==> src/rtl/mem_port_arbiter.sv <==
// mem_port_arbiter: shares BRAM port B between the CPU datapath and a DMA/loader.
// Each requester gets a req/gnt/rvalid handshake. Only one transaction is in
// flight at a time. Every output comes from a register.
// Optional feature macro: MEM_ARB_RR_EN. When it is defined, ties are broken
// round-robin. When it is undefined, the CPU has fixed priority and no pointer
// register exists.

module mem_port_arbiter #(
  parameter int ADDR_W = 9,
  parameter int DATA_W = 32,
  parameter int RD_LAT = 1
) (
  input  logic              i_clk,
  input  logic              i_rst,
  input  logic              i_cpu_req,
  input  logic              i_cpu_we,
  input  logic [ADDR_W-1:0] i_cpu_addr,
  input  logic [DATA_W-1:0] i_cpu_wdata,
  output logic              o_cpu_gnt,
  output logic              o_cpu_rvalid,
  output logic [DATA_W-1:0] o_cpu_rdata,
  input  logic              i_dma_req,
  input  logic              i_dma_we,
  input  logic [ADDR_W-1:0] i_dma_addr,
  input  logic [DATA_W-1:0] i_dma_wdata,
  output logic              o_dma_gnt,
  output logic              o_dma_rvalid,
  output logic [DATA_W-1:0] o_dma_rdata,
  output logic              o_mem_en,
  output logic              o_mem_we,
  output logic [ADDR_W-1:0] o_mem_addr,
  output logic [DATA_W-1:0] o_mem_wdata,
  input  logic [DATA_W-1:0] i_mem_rdata,
  output logic              o_busy
);

  localparam int CNT_W = (RD_LAT < 2) ? 1 : $clog2(RD_LAT + 1);

  typedef enum logic [1:0] {
    IDLE  = 2'd0,
    ISSUE = 2'd1,
    WAIT  = 2'd2,
    RESP  = 2'd3
  } state_t;

  state_t            state_q;
  logic [CNT_W-1:0]  cnt_q;
  logic              winDma_q;
  logic              cpuGnt_q;
  logic              dmaGnt_q;
  logic              cpuRvalid_q;
  logic              dmaRvalid_q;
  logic              memEn_q;
  logic              memWe_q;
  logic [ADDR_W-1:0] memAddr_q;
  logic [DATA_W-1:0] memWdata_q;
  logic [DATA_W-1:0] cpuRdata_q;
  logic [DATA_W-1:0] dmaRdata_q;

  logic              anyReq_d;
  logic              pickDma_d;

`ifdef MEM_ARB_RR_EN
  // The pointer holds the requester that wins the next tie (1 = DMA). It starts at CPU.
  logic              rrDma_q;

  // After every grant the pointer moves to the requester that was not served, so held requests alternate.
  always_ff @(posedge i_clk or posedge i_rst) begin
    if (i_rst) begin
      rrDma_q <= 1'b0;
    end else if (state_q == IDLE && anyReq_d) begin
      rrDma_q <= ~pickDma_d;
    end
  end

  // Choose the winner. A lone requester always wins, and a tie follows the pointer.
  always_comb begin
    anyReq_d  = i_cpu_req | i_dma_req;
    pickDma_d = i_dma_req & (~i_cpu_req | rrDma_q);
  end
`else
  // Choose the winner with fixed priority. The CPU wins every tie, so a busy CPU can starve the DMA.
  always_comb begin
    anyReq_d  = i_cpu_req | i_dma_req;
    pickDma_d = i_dma_req & ~i_cpu_req;
  end
`endif

  // Main FSM. Strobes are cleared by default every cycle, so gnt, rvalid, en and we are one-cycle pulses.
  always_ff @(posedge i_clk or posedge i_rst) begin
    if (i_rst) begin
      state_q     <= IDLE;
      cnt_q       <= '0;
      winDma_q    <= 1'b0;
      cpuGnt_q    <= 1'b0;
      dmaGnt_q    <= 1'b0;
      cpuRvalid_q <= 1'b0;
      dmaRvalid_q <= 1'b0;
      memEn_q     <= 1'b0;
      memWe_q     <= 1'b0;
      memAddr_q   <= '0;
      memWdata_q  <= '0;
      cpuRdata_q  <= '0;
      dmaRdata_q  <= '0;
    end else begin
      cpuGnt_q    <= 1'b0;
      dmaGnt_q    <= 1'b0;
      cpuRvalid_q <= 1'b0;
      dmaRvalid_q <= 1'b0;
      memEn_q     <= 1'b0;
      memWe_q     <= 1'b0;
      case (state_q)
        IDLE: begin
          if (anyReq_d) begin
            winDma_q   <= pickDma_d;
            memEn_q    <= 1'b1;
            memWe_q    <= pickDma_d ? i_dma_we    : i_cpu_we;
            memAddr_q  <= pickDma_d ? i_dma_addr  : i_cpu_addr;
            memWdata_q <= pickDma_d ? i_dma_wdata : i_cpu_wdata;
            cpuGnt_q   <= ~pickDma_d;
            dmaGnt_q   <= pickDma_d;
            state_q    <= ISSUE;
          end
        end
        ISSUE: begin
          if (memWe_q) begin
            state_q <= IDLE;
          end else begin
            cnt_q   <= CNT_W'(RD_LAT);
            state_q <= WAIT;
          end
        end
        WAIT: begin
          cnt_q <= cnt_q - CNT_W'(1);
          if (cnt_q == CNT_W'(1)) begin
            if (winDma_q) begin
              dmaRdata_q  <= i_mem_rdata;
              dmaRvalid_q <= 1'b1;
            end else begin
              cpuRdata_q  <= i_mem_rdata;
              cpuRvalid_q <= 1'b1;
            end
            state_q <= RESP;
          end
        end
        RESP: begin
          state_q <= IDLE;
        end
        default: begin
          state_q <= IDLE;
        end
      endcase
    end
  end

  assign o_cpu_gnt    = cpuGnt_q;
  assign o_dma_gnt    = dmaGnt_q;
  assign o_cpu_rvalid = cpuRvalid_q;
  assign o_dma_rvalid = dmaRvalid_q;
  assign o_cpu_rdata  = cpuRdata_q;
  assign o_dma_rdata  = dmaRdata_q;
  assign o_mem_en     = memEn_q;
  assign o_mem_we     = memWe_q;
  assign o_mem_addr   = memAddr_q;
  assign o_mem_wdata  = memWdata_q;
  assign o_busy       = (state_q != IDLE);

endmodule
==> config.mk <==
export PLATFORM = ihp-sg13g2
export DESIGN_NAME = mem_port_arbiter
export DESIGN_NICKNAME = d
export VERILOG_FILES = /design/src/rtl/mem_port_arbiter.sv
export SDC_FILE = /design/constraint.sdc
export NUM_CORES = 1
export LEC_CHECK = 0
export ABC_CLOCK_PERIOD_IN_PS = 3250
export BUFFER_PORTS_ARGS = -buffer_cell sg13g2_buf_2
export CELL_PAD_IN_SITES_DETAIL_PLACEMENT = 0
export CELL_PAD_IN_SITES_GLOBAL_PLACEMENT = 1
export CORE_MARGIN = 25
export CORE_UTILIZATION = 40
export DETAILED_ROUTE_END_ITERATION = 10
export PLACE_DENSITY_LB_ADDON = 0.1
export SLEW_MARGIN = 20
export SYNTH_ARGS = -nofsm -noshare
export SYNTH_HDL_FRONTEND = slang
export SYNTH_SLANG_ARGS = --single-unit
==> constraint.sdc <==
create_clock -name i_clk -period 3.25 [get_ports i_clk]
set_input_delay 0.65 -clock i_clk [delete_from_list [all_inputs] [get_ports i_clk]]
set_output_delay 0.65 -clock i_clk [all_outputs]
set_load 0.05 [all_outputs]
==> results of run 1 <==
-- power by group --
part           internal [mW]  switching [mW]
Sequential              2.89           0.229
Clock                   1.47           0.555
Combinational          0.947            1.63
-- routing by layer --
metal   up-vias  wire length, microns
Metal3       13                 10410
Metal1     1796                     -
Metal2     1454                 10740
Metal5        -                     0
Metal4        0                   101
-- worst paths after layout --
check                                     from               to  slack, ps  cells after the start
worst max-delay path                 i_cpu_req   o_mem_wdata[0]       1580                      6
worst min-delay path            o_dma_rdata[3]   o_dma_rdata[3]        310                      1
min in group asynchronous                i_rst    o_mem_addr[5]        610                      2
worst min register to register  o_dma_rdata[3]   o_dma_rdata[3]        310                      1
worst max register to register      state_q[1]   o_cpu_rdata[2]       1680                      6
max in group asynchronous                i_rst  o_cpu_rdata[31]       1900                      5
-- kinds of logic after synthesis --
logic type	Yosys count	share of synthesized area (%)
AOI/OAI and AO/OA	4	0.4348
DFF	115	64.35
buffers and inverters	20	3.150
and+or+nand+nor	15	1.472
muxes	147	30.59
-- layout make-up --
class                      instances  area (sq um)  share of cell area, %
clock inverter                    13         70.76                 0.5682
inverter                           4         21.77                 0.1748
multi-input combinational        166          2845                  22.84
sequential                       115          5634                  45.24
clock buffer                      49          1504                  12.08
timing repair buffer             270          2379                  19.10
-- flip-flops by register name, summed over array words and instances (netlist names) --
register / flops
cnt_q: 1
o_cpu_gnt: 1
o_cpu_rdata: 32
o_cpu_rvalid: 1
o_dma_gnt: 1
o_dma_rdata: 32
o_dma_rvalid: 1
o_mem_addr: 9
o_mem_en: 1
o_mem_wdata: 32
o_mem_we: 1
state_q: 2
winDma_q: 1
-- cells in the mapped netlist --
| library cell | instances |
|---|---|
| buf_4 | 4 |
| nand2b_1 | 1 |
| a21oi_1 | 1 |
| buf_2 | 6 |
| and2_1 | 2 |
| nand2_1 | 4 |
| mux2_1 | 141 |
| o21ai_1 | 2 |
| nand3b_1 | 1 |
| nor2_2 | 2 |
| nor2b_1 | 1 |
| inv_1 | 4 |
| buf_8 | 6 |
| a22oi_1 | 1 |
| nor2_1 | 4 |
| dfrbpq_1 | 115 |
| mux2_2 | 6 |
-- per-stage QoR --
| step | setup WS [ps] | std cells | utilization (%) |
|---|---|---|---|
| finish | 1582 | 617 | 58.84 |
| global route | 1478 | 617 | 58.84 |
| CTS | 1552 | 617 | 58.84 |
| detailed placement | 1198 | 555 | 51.40 |
| global placement | 1295 | 555 | 51.40 |
| floorplan | 420.1 | 301 | - |
-- critical path, stage by stage --
cell     delay (ps)
buf_2            70
o21ai_1         340
buf_1           250
buf_1           160
buf_1           220
mux2_1          210
==> reports/metrics.yaml, run 1 <==
die:
  die_area_sq_um: 39180
  core_sq_um: 21170
  io_pins: 232
  tapCellCount: 0
  start_util_pct: 41.36
  die_h_microns: 197.9
  die_x_microns: 197.9
  rows: 38
routing:
  drc_errors: 0
  vias: 3263
  drt_iter0_markers: 113
  detail_route.vias_per_cell: 5.288
  wl_per_cell_microns: 34.44
  first_pass_iters: 4
  wirelength_microns: 21250
  ant_nets: 0
critical_path:
  cp_max_fo: 8
  worst_setup_path_start_kind: "input port"
  critPathKind: "input port to flop"
  worstPathRequired_ps: 3490
  crit_path_end_kind: "flop"
  worstPathArrival_ps: 1900
global_route:
  grt_use_total_pct: 7.158
  antenna_found_initial: 0
  grt_pass1_vias: 3905
  metal4_usage_pct: 0
  grt_util_metal3_pct: 12.41
  grt.metal2_usage_pct: 16.63
  grt_pass1_wl_microns: 30590
  grt_start_max_net_pins: 17
  grt-ovfl-total: 0
  top_usage_layer: "Metal2"
status:
  violations: "max-fanout violations"
  status: "complete, but fails checks"
cells_and_area:
  num-fill-cells: 1087
  final_common_cell: "buf_2"
  drive_above_1_share_pct: 46.68
  final_nets: 726
  area_growth_syn_to_layout_pct: 42.26
  final_cell_mix: "buf_2 (231), mux2_1 (141), dfrbpq_1 (115), buf_1 (39), buf_8 (33)"
  design_area_sq_um: 12450
  diodes: 0
clock_network:
  cts_buffer_depth: 3
  clock_sinks: 115
  postCtsHoldBufs: 0
  root_buffer: "buf_8"
  cts_resized: 0
  cts_setup_buffers: 0
  htreeDepth: 5
  cts_inserted_buffers: 49
  clk_pin_slew_worst_paths_ps: 20
  cts_tree: "built"
  clkLatencyLatePin_ps: 360
sta:
  fmax_mhz: 599.6
  setup_viol: 0
  max-slew-margin-rel_pct: 83.63
  hold_ws_ps: 311.9
  fanout_violations: 1
  fin_worst_skew_ps: 8.511
  grt_setup_unrepaired: "no"
  finalCriticalPeriod_ps: 1668
  tightestPinTransition_ps: 410.5
  hold_viol: 0
  finalSetupTns_ps: 0
  fin_crit_sh_pct: 51.32
  drv_slew: 0
place:
  portBuffers: 231
  placedInstanceArea_sq_um: 10880
  gp_congestion: 0.5844
  place_hpwl_microns: 17410
synth:
  yosysTopAreaCell: "dfrbpq_1"
  synth.top_cell.area_share_pct: 64.35
  avgSynthCellArea_sq_um: 29.08
  synth.distinct_cells: 17
  synth_area_sq_um: 8754
  synth_area_leaders: "dfrbpq_1 (64%), mux2_1 (29%), buf_8 (1.6%)"
  syn_inst: 301
  syn_nets: 421
  ys_warn_count: 1
  ys_seq_area_share_pct: 64.35
  ys_ff_latch: 115
flow_run:
  maxCapViolCount: 0
pwr:
  leakage_nw: 654.3
  power_mw: 7.712
  power_density_nw_per_um2: 619.3
  vdd_drop_max_v: 0.003693
hold_path:
  hp-class: "flop to flop"
Note: power is estimated with default switching activity, not from simulation.
==> run 2, diff against run 1 <==
ABC_AREA = 1   (was not set)
ABC_CLOCK_PERIOD_IN_PS = 1550   (was 3250)
CORE_UTILIZATION = 38   (was 40)
clock period = 1.55 ns   (was 3.25 ns; I/O delays follow)
==> reports/metrics.yaml, run 2 <==
critical_path:
  worstPathArrival_ps: 910  # -990 ps
  crit_slowest_cell: "dfrbpq_1"
  critPathKind: "flop to output pin"
  worst_setup_path_start_kind: "flop"
  crit_path_end_kind: "output pin"
  cp_max_fo: 5  # -3
  regToRegStartpoint: "state_q[1]"
  slowest_delay_ps: 210  # -130 ps
  rrSetupSlack_ps: 340  # -1340 ps
  crit_chain: "nor2_2 > inv_1 > buf_2"
  startpoint: "state_q[0]"
  worstPathRequired_ps: 1240  # -2250 ps
sta:
  fin_worst_skew_ps: 6.955  # -1.556 ps
  hold_viol: 0  # unchanged
  fin_crit_sh_pct: 78.87
  finalSetupTns_ps: 0  # unchanged
  max-slew-margin-rel_pct: 90.42  # +6.8 points
  fanout_violations: 1  # unchanged
  drv_slew: 0  # unchanged
  tightestPinTransition_ps: 240.3  # -170.2 ps
  setup_viol: 0  # unchanged
  grt_setup_unrepaired: "no"
  fmax_mhz: 818.0
  setup_slack_ps: 327.5  # -1255 ps
  finalCriticalPeriod_ps: 1223
die:
  start_util_pct: 38.87  # -2.5 points
  io_pins: 232  # unchanged
  rows: 42  # +11%
  die_area_sq_um: 44870  # +15%
  die_x_microns: 211.8  # +7.0%
  core_sq_um: 25600  # +21%
  die_h_microns: 211.8  # +7.0%
  tapCellCount: 0  # unchanged
clock_network:
  root_buffer: "buf_8"
  clk_pin_slew_worst_paths_ps: 20  # about the same
  clkLatencyLatePin_ps: 360  # about the same
  cts_inserted_buffers: 49  # unchanged
  cts_tree: "built"
  cts_setup_buffers: 0  # unchanged
  cts_buffer_depth: 3  # unchanged
  htreeDepth: 5  # unchanged
  clock_sinks: 115  # unchanged
  cts_resized: 0  # unchanged
  postCtsHoldBufs: 0  # unchanged
cells_and_area:
  final_common_cell: "nand2_1"
  final_nets: 1087  # +50%
  drive_above_1_share_pct: 30.16  # -17 points
  instances_no_fill: 978  # +59%
  final_cell_mix: "nand2_1 (340), buf_2 (238), dfrbpq_1 (115), buf_1 (90), nand4_1 (64)"
  diodes: 0  # unchanged
  final_core_util_pct: 53.79  # -5.0 points
  area_growth_syn_to_layout_pct: 38.40
synth:
  ys_warn_count: 1  # unchanged
  avgSynthCellArea_sq_um: 15.53  # -47%
  synth_area_sq_um: 9952  # +14%
  synth_area_leaders: "dfrbpq_1 (57%), nand2_1 (25%), nand4_1 (7.0%)"
  yosysTopAreaCell: "dfrbpq_1"
  yosys-top-cells-count: "nand2_1 (340), dfrbpq_1 (115), nand4_1 (64)"
  synth_xor_area_share_pct: 0  # unchanged
  synth.top_cell.area_share_pct: 56.61  # -7.7 points
  synth_ff_type: "dfrbpq_1"
  synth.distinct_cells: 14  # -3
  synthSimpleGateAreaFrac_pct: 36.48  # +35 points
  syn_nets: 761  # +81%
  syn_inst: 641  # +110%
  synth_compound_area_share_pct: 0.2735  # -0.16 points
  synthMuxAreaShare_pct: 0  # -31 points
  ys_seq_area_share_pct: 56.61  # -7.7 points
  synth.most_common_cell: "nand2_1"
  ys_ff_latch: 115  # unchanged
  synth_comb_area_leader: "simple AND/OR/NAND/NOR gates"
routing:
  ant_nets: 0  # unchanged
  drt_iter0_markers: 275  # +140%
  drc_errors: 0  # unchanged
  wl_metal2_microns: 14010  # +31%
  wl_per_cell_microns: 27.94  # -19%
  wirelength_microns: 27330  # +29%
  first_pass_iters: 4  # unchanged
  detail_route.vias_per_cell: 5.493  # +3.9%
  route.metal3.wl_microns: 12900  # +24%
  vias: 5372  # +65%
  wl_metal4_microns: 414  # +310%
pwr:
  clkPwrFrac_pct: 26.3  # about the same
  vdd_drop_max_v: 0.06840  # +1800%
  combinationalPowerShare_pct: 33.7  # +0.3 points
  power_density_nw_per_um2: 1180  # +91%
  power.switching_mw: 5.680  # +140%
  p_seq_share_pct: 40.0  # -0.4 points
  power_mw: 16.25  # +110%
  leakage_nw: 824.2  # +26%
  sw_frac_of_total_pct: 34.95  # +3.7 points
  internal_power_mw: 10.57  # +99%
place:
  portBuffers: 231  # unchanged
  dp.cells: 916  # +65%
  gp_congestion: 0.5798  # -0.79%
  place_hpwl_microns: 22150  # +27%
  place_ws_ps: 261.4  # -936.5 ps
status:
  status: "complete, but fails checks"
  violations: "max-fanout violations"
flow_run:
  maxCapViolCount: 0  # unchanged
global_route:
  grt-ovfl-total: 0  # unchanged
  grt_pass1_vias: 5720  # +46%
  antenna_found_initial: 0  # unchanged
  grt_pass1_wl_microns: 40530  # +32%
  grt_use_total_pct: 8.002  # +0.84 points
  grt_start_max_net_pins: 17  # unchanged
hold_path:
  hp-class: "input port to flop"
  hp-start: "i_cpu_we"
run 2: area by class of cell:
cell class | count | area [sq um]
multi-input combinational | 458 | 3658
clock buffer | 49 | 1504
fill | 1496 | 11830
inverter | 15 | 94.35
sequential | 115 | 5634
clock inverter | 13 | 70.76
timing repair buffer | 328 | 2812
run 2: power by group through the flow:
stage / Combinational, mW / Clock (mW) / Sequential [mW]
floorplan: 1.72 / 0 / 8.58
global placement: 5.51 / 0 / 6.52
detailed placement: 5.56 / 0 / 6.53
CTS: 5.56 / 4.32 / 6.53
global route: 5.93 / 4.48 / 6.63
finish: 5.47 / 4.27 / 6.50
run 2: cells by family after synthesis:
logic type / Yosys count
buffers and inverters: 68
AND/OR/NAND/NOR: 455
flip-flops: 115
AO/OA/AOI/OAI: 3
run 2: through the flow:
step / hold WS (ps) / area [sq um]
floorplan: 329.6 / 9954
global placement: 274.4 / 12200
detailed placement: 277.5 / 12200
CTS: 103.5 / 13770
global route: 104.9 / 13770
finish: 119.7 / 13770
run 2: routing by layer:
metal / track usage (%) / vias up / part of all wire, %
Metal1: - / 2844 / -
Metal2: 19.16 / 2454 / 51
Metal3: 13.42 / 74 / 47
Metal4: 0 / 0 / 1.5
Metal5: 0 / - / 0
run 2: path summary, 6_finish.rpt:
check	to	depth (start not counted)
worst max-delay path	o_busy	3
worst min-delay path	o_mem_we	3
worst max register to register	o_cpu_rdata[9]	7
worst min register to register	o_cpu_rdata[10]	2
max in group asynchronous	o_mem_wdata[17]	4
min in group asynchronous	o_cpu_rdata[7]	2
run 2: worst max-delay path: cells and delay by family, from the launching register on:
kind | cells | cell delay (ps)
buffers and inverters | 2 | 240
flip-flops | 1 | 210
AND/OR/NAND/NOR | 1 | 100
==> run 3, diff against run 2 <==
ABC_CLOCK_PERIOD_IN_PS = 1200   (was 1550)
clock period = 1.2 ns   (was 1.55 ns; I/O delays follow)
==> reports/metrics.yaml, run 3 (synthesized netlist as in run 2, its figures left out) <==
status:
  status: "complete, but fails checks"
  violations: "max-fanout violations"
critical_path:
  worstPathRequired_ps: 960  # -280 ps
  crit_path_end_kind: "output pin"
  cp_max_fo: 4  # -1
  r2r_end: "o_cpu_rdata[24]"
  rrSetupSlack_ps: 120  # -220 ps
  regToRegStartpoint: "state_q[1]"
  r2r_cells: 6  # -1
  startpoint: "state_q[1]"
  critPathKind: "flop to output pin"
  worstPathArrival_ps: 870  # -40 ps
  worst_setup_path_start_kind: "flop"
global_route:
  grt_pass1_wl_microns: 41170  # +1.6%
  grt_start_max_net_pins: 17  # unchanged
  antenna_found_initial: 0  # unchanged
  grt_use_total_pct: 8.174  # +0.17 points
  grt-ovfl-total: 0  # unchanged
  grt_pass1_vias: 5748  # +0.49%
die:
  core_sq_um: 25600  # unchanged
  start_util_pct: 38.87  # unchanged
  io_pins: 232  # unchanged
  die_h_microns: 211.8  # unchanged
  tapCellCount: 0  # unchanged
  die_x_microns: 211.8  # unchanged
  rows: 42  # unchanged
  die_area_sq_um: 44870  # unchanged
cells_and_area:
  multi_input_area_sq_um: 3658  # unchanged
  final_core_util_pct: 54.34  # +0.55 points
  diodes: 0  # unchanged
  area_growth_syn_to_layout_pct: 39.80
  drive_above_1_share_pct: 32.59  # +2.4 points
  num-fill-cells: 1519  # +1.5%
  final_common_cell: "nand2_1"
  seqCellArea_sq_um: 5634  # unchanged
  final_nets: 1091  # +0.37%
  final_cell_mix: "nand2_1 (340), buf_2 (254), dfrbpq_1 (115), buf_1 (70), nand4_1 (64)"
clock_network:
  clkLatencyLatePin_ps: 370  # about the same
  clock_sinks: 115  # unchanged
  cts_tree: "built"
  cts_inserted_buffers: 49  # unchanged
  root_buffer: "buf_8"
  htreeDepth: 5  # unchanged
  cts_buffer_depth: 3  # unchanged
  postCtsHoldBufs: 0  # unchanged
  clk_pin_slew_worst_paths_ps: 20  # about the same
sta:
  drv_slew: 0  # unchanged
  max-slew-margin-rel_pct: 89.36  # -1.1 points
  finalCriticalPeriod_ps: 1115
  fanout_violations: 1  # unchanged
  grt_setup_unrepaired: "no"
  fin_crit_sh_pct: 92.90
  finalSetupTns_ps: 0  # unchanged
  tightestPinTransition_ps: 266.7  # +26.46 ps
  hold_viol: 0  # unchanged
  fmax_mhz: 897.1
  setup_slack_ps: 85.24  # -242.2 ps
  fin_worst_skew_ps: 7.433  # +0.4780 ps
  setup_viol: 0  # unchanged
hold_path:
  holdPathEnd: "o_mem_we"
  holdPathStages: 3  # unchanged
  hp-start: "i_cpu_we"
  hp-class: "input port to flop"
routing:
  detail_route.vias_per_cell: 5.467  # -0.46%
  wl_metal4_microns: 357  # -14%
  route.metal3.wl_microns: 12730  # -1.3%
  first_pass_iters: 4  # unchanged
  wl_per_cell_microns: 28.35  # +1.5%
  ant_nets: 0  # unchanged
  vias: 5369  # -0.056%
  wirelength_microns: 27840  # +1.9%
  drc_errors: 0  # unchanged
  drt_iter0_markers: 244  # -11%
  wl_metal2_microns: 14760  # +5.3%
place:
  gp_congestion: 0.5909  # +1.9%
  portBuffers: 231  # unchanged
  place_hpwl_microns: 22660  # +2.3%
  place_ws_ps: 116.7  # -144.8 ps
flow_run:
  maxCapViolCount: 0  # unchanged
pwr:
  vdd_drop_max_v: 0.03270  # -52%
  power_density_nw_per_um2: 1521  # +29%
  leakage_nw: 815.6  # -1.0%
run 3: changes by cell type in the layout (fill, tap and decap cells not counted), sizes merged:
cell	delta
buf	+4
run 3: per-stage QoR:
step	hold slack, ps	cells	power (mW)	instance area, sq um
CTS	25.62	977	21.30	13870
finish	58.17	982	21.16	13910
global placement	275.7	916	15.63	12280
detailed placement	277.3	916	15.72	12280
floorplan	329.6	641	13.29	9957
global route	27.94	982	22.16	13910
run 3: what timing repair did:
action	in CTS	in global routing
pin swaps	0	3
gates resized for setup	2	1
setup buffers	0	5
endpoints found under the setup margin	1	56
run 3: worst max path at each step:
stage	endpoint	slack (ps)
after floorplan	o_mem_addr[0]	230
after global placement	o_cpu_rdata[29]	130
after detailed placement	o_mem_wdata[8]	120
after CTS	o_busy	20
after global routing	o_dma_rdata[19]	2
final	o_busy	90
run 3: metal layers:
metal	part of all wire, %	GRT usage [%]	vias to the layer above
Metal1	-	-	2837
Metal2	53	19.80	2448
Metal3	46	13.52	84
Metal4	1.3	0.02924	0
Metal5	0	0	-
run 3: cell type report:
| class | instances | area share [%] |
|---|---|---|
| multi-input cells | 458 | 26.29 |
| inverters | 15 | 0.7173 |
| clock buffers | 49 | 10.81 |
| clock inverters | 13 | 0.5086 |
| flip-flops and latches | 115 | 40.49 |
| repair buffers | 332 | 21.18 |
run 3: critical path: stages, from the launching register on:
cell	delay (ps)
dfrbpq_1	210
nor2_2	110
inv_2	90
buf_8	110
run 3: report_power, final:
| part | switching (mW) | total (mW) | internal (mW) |
|---|---|---|---|
| Combinational | 5.20 | 7.25 | 2.06 |
| Clock | 1.52 | 5.50 | 3.97 |
| Sequential | 0.664 | 8.40 | 7.74 |
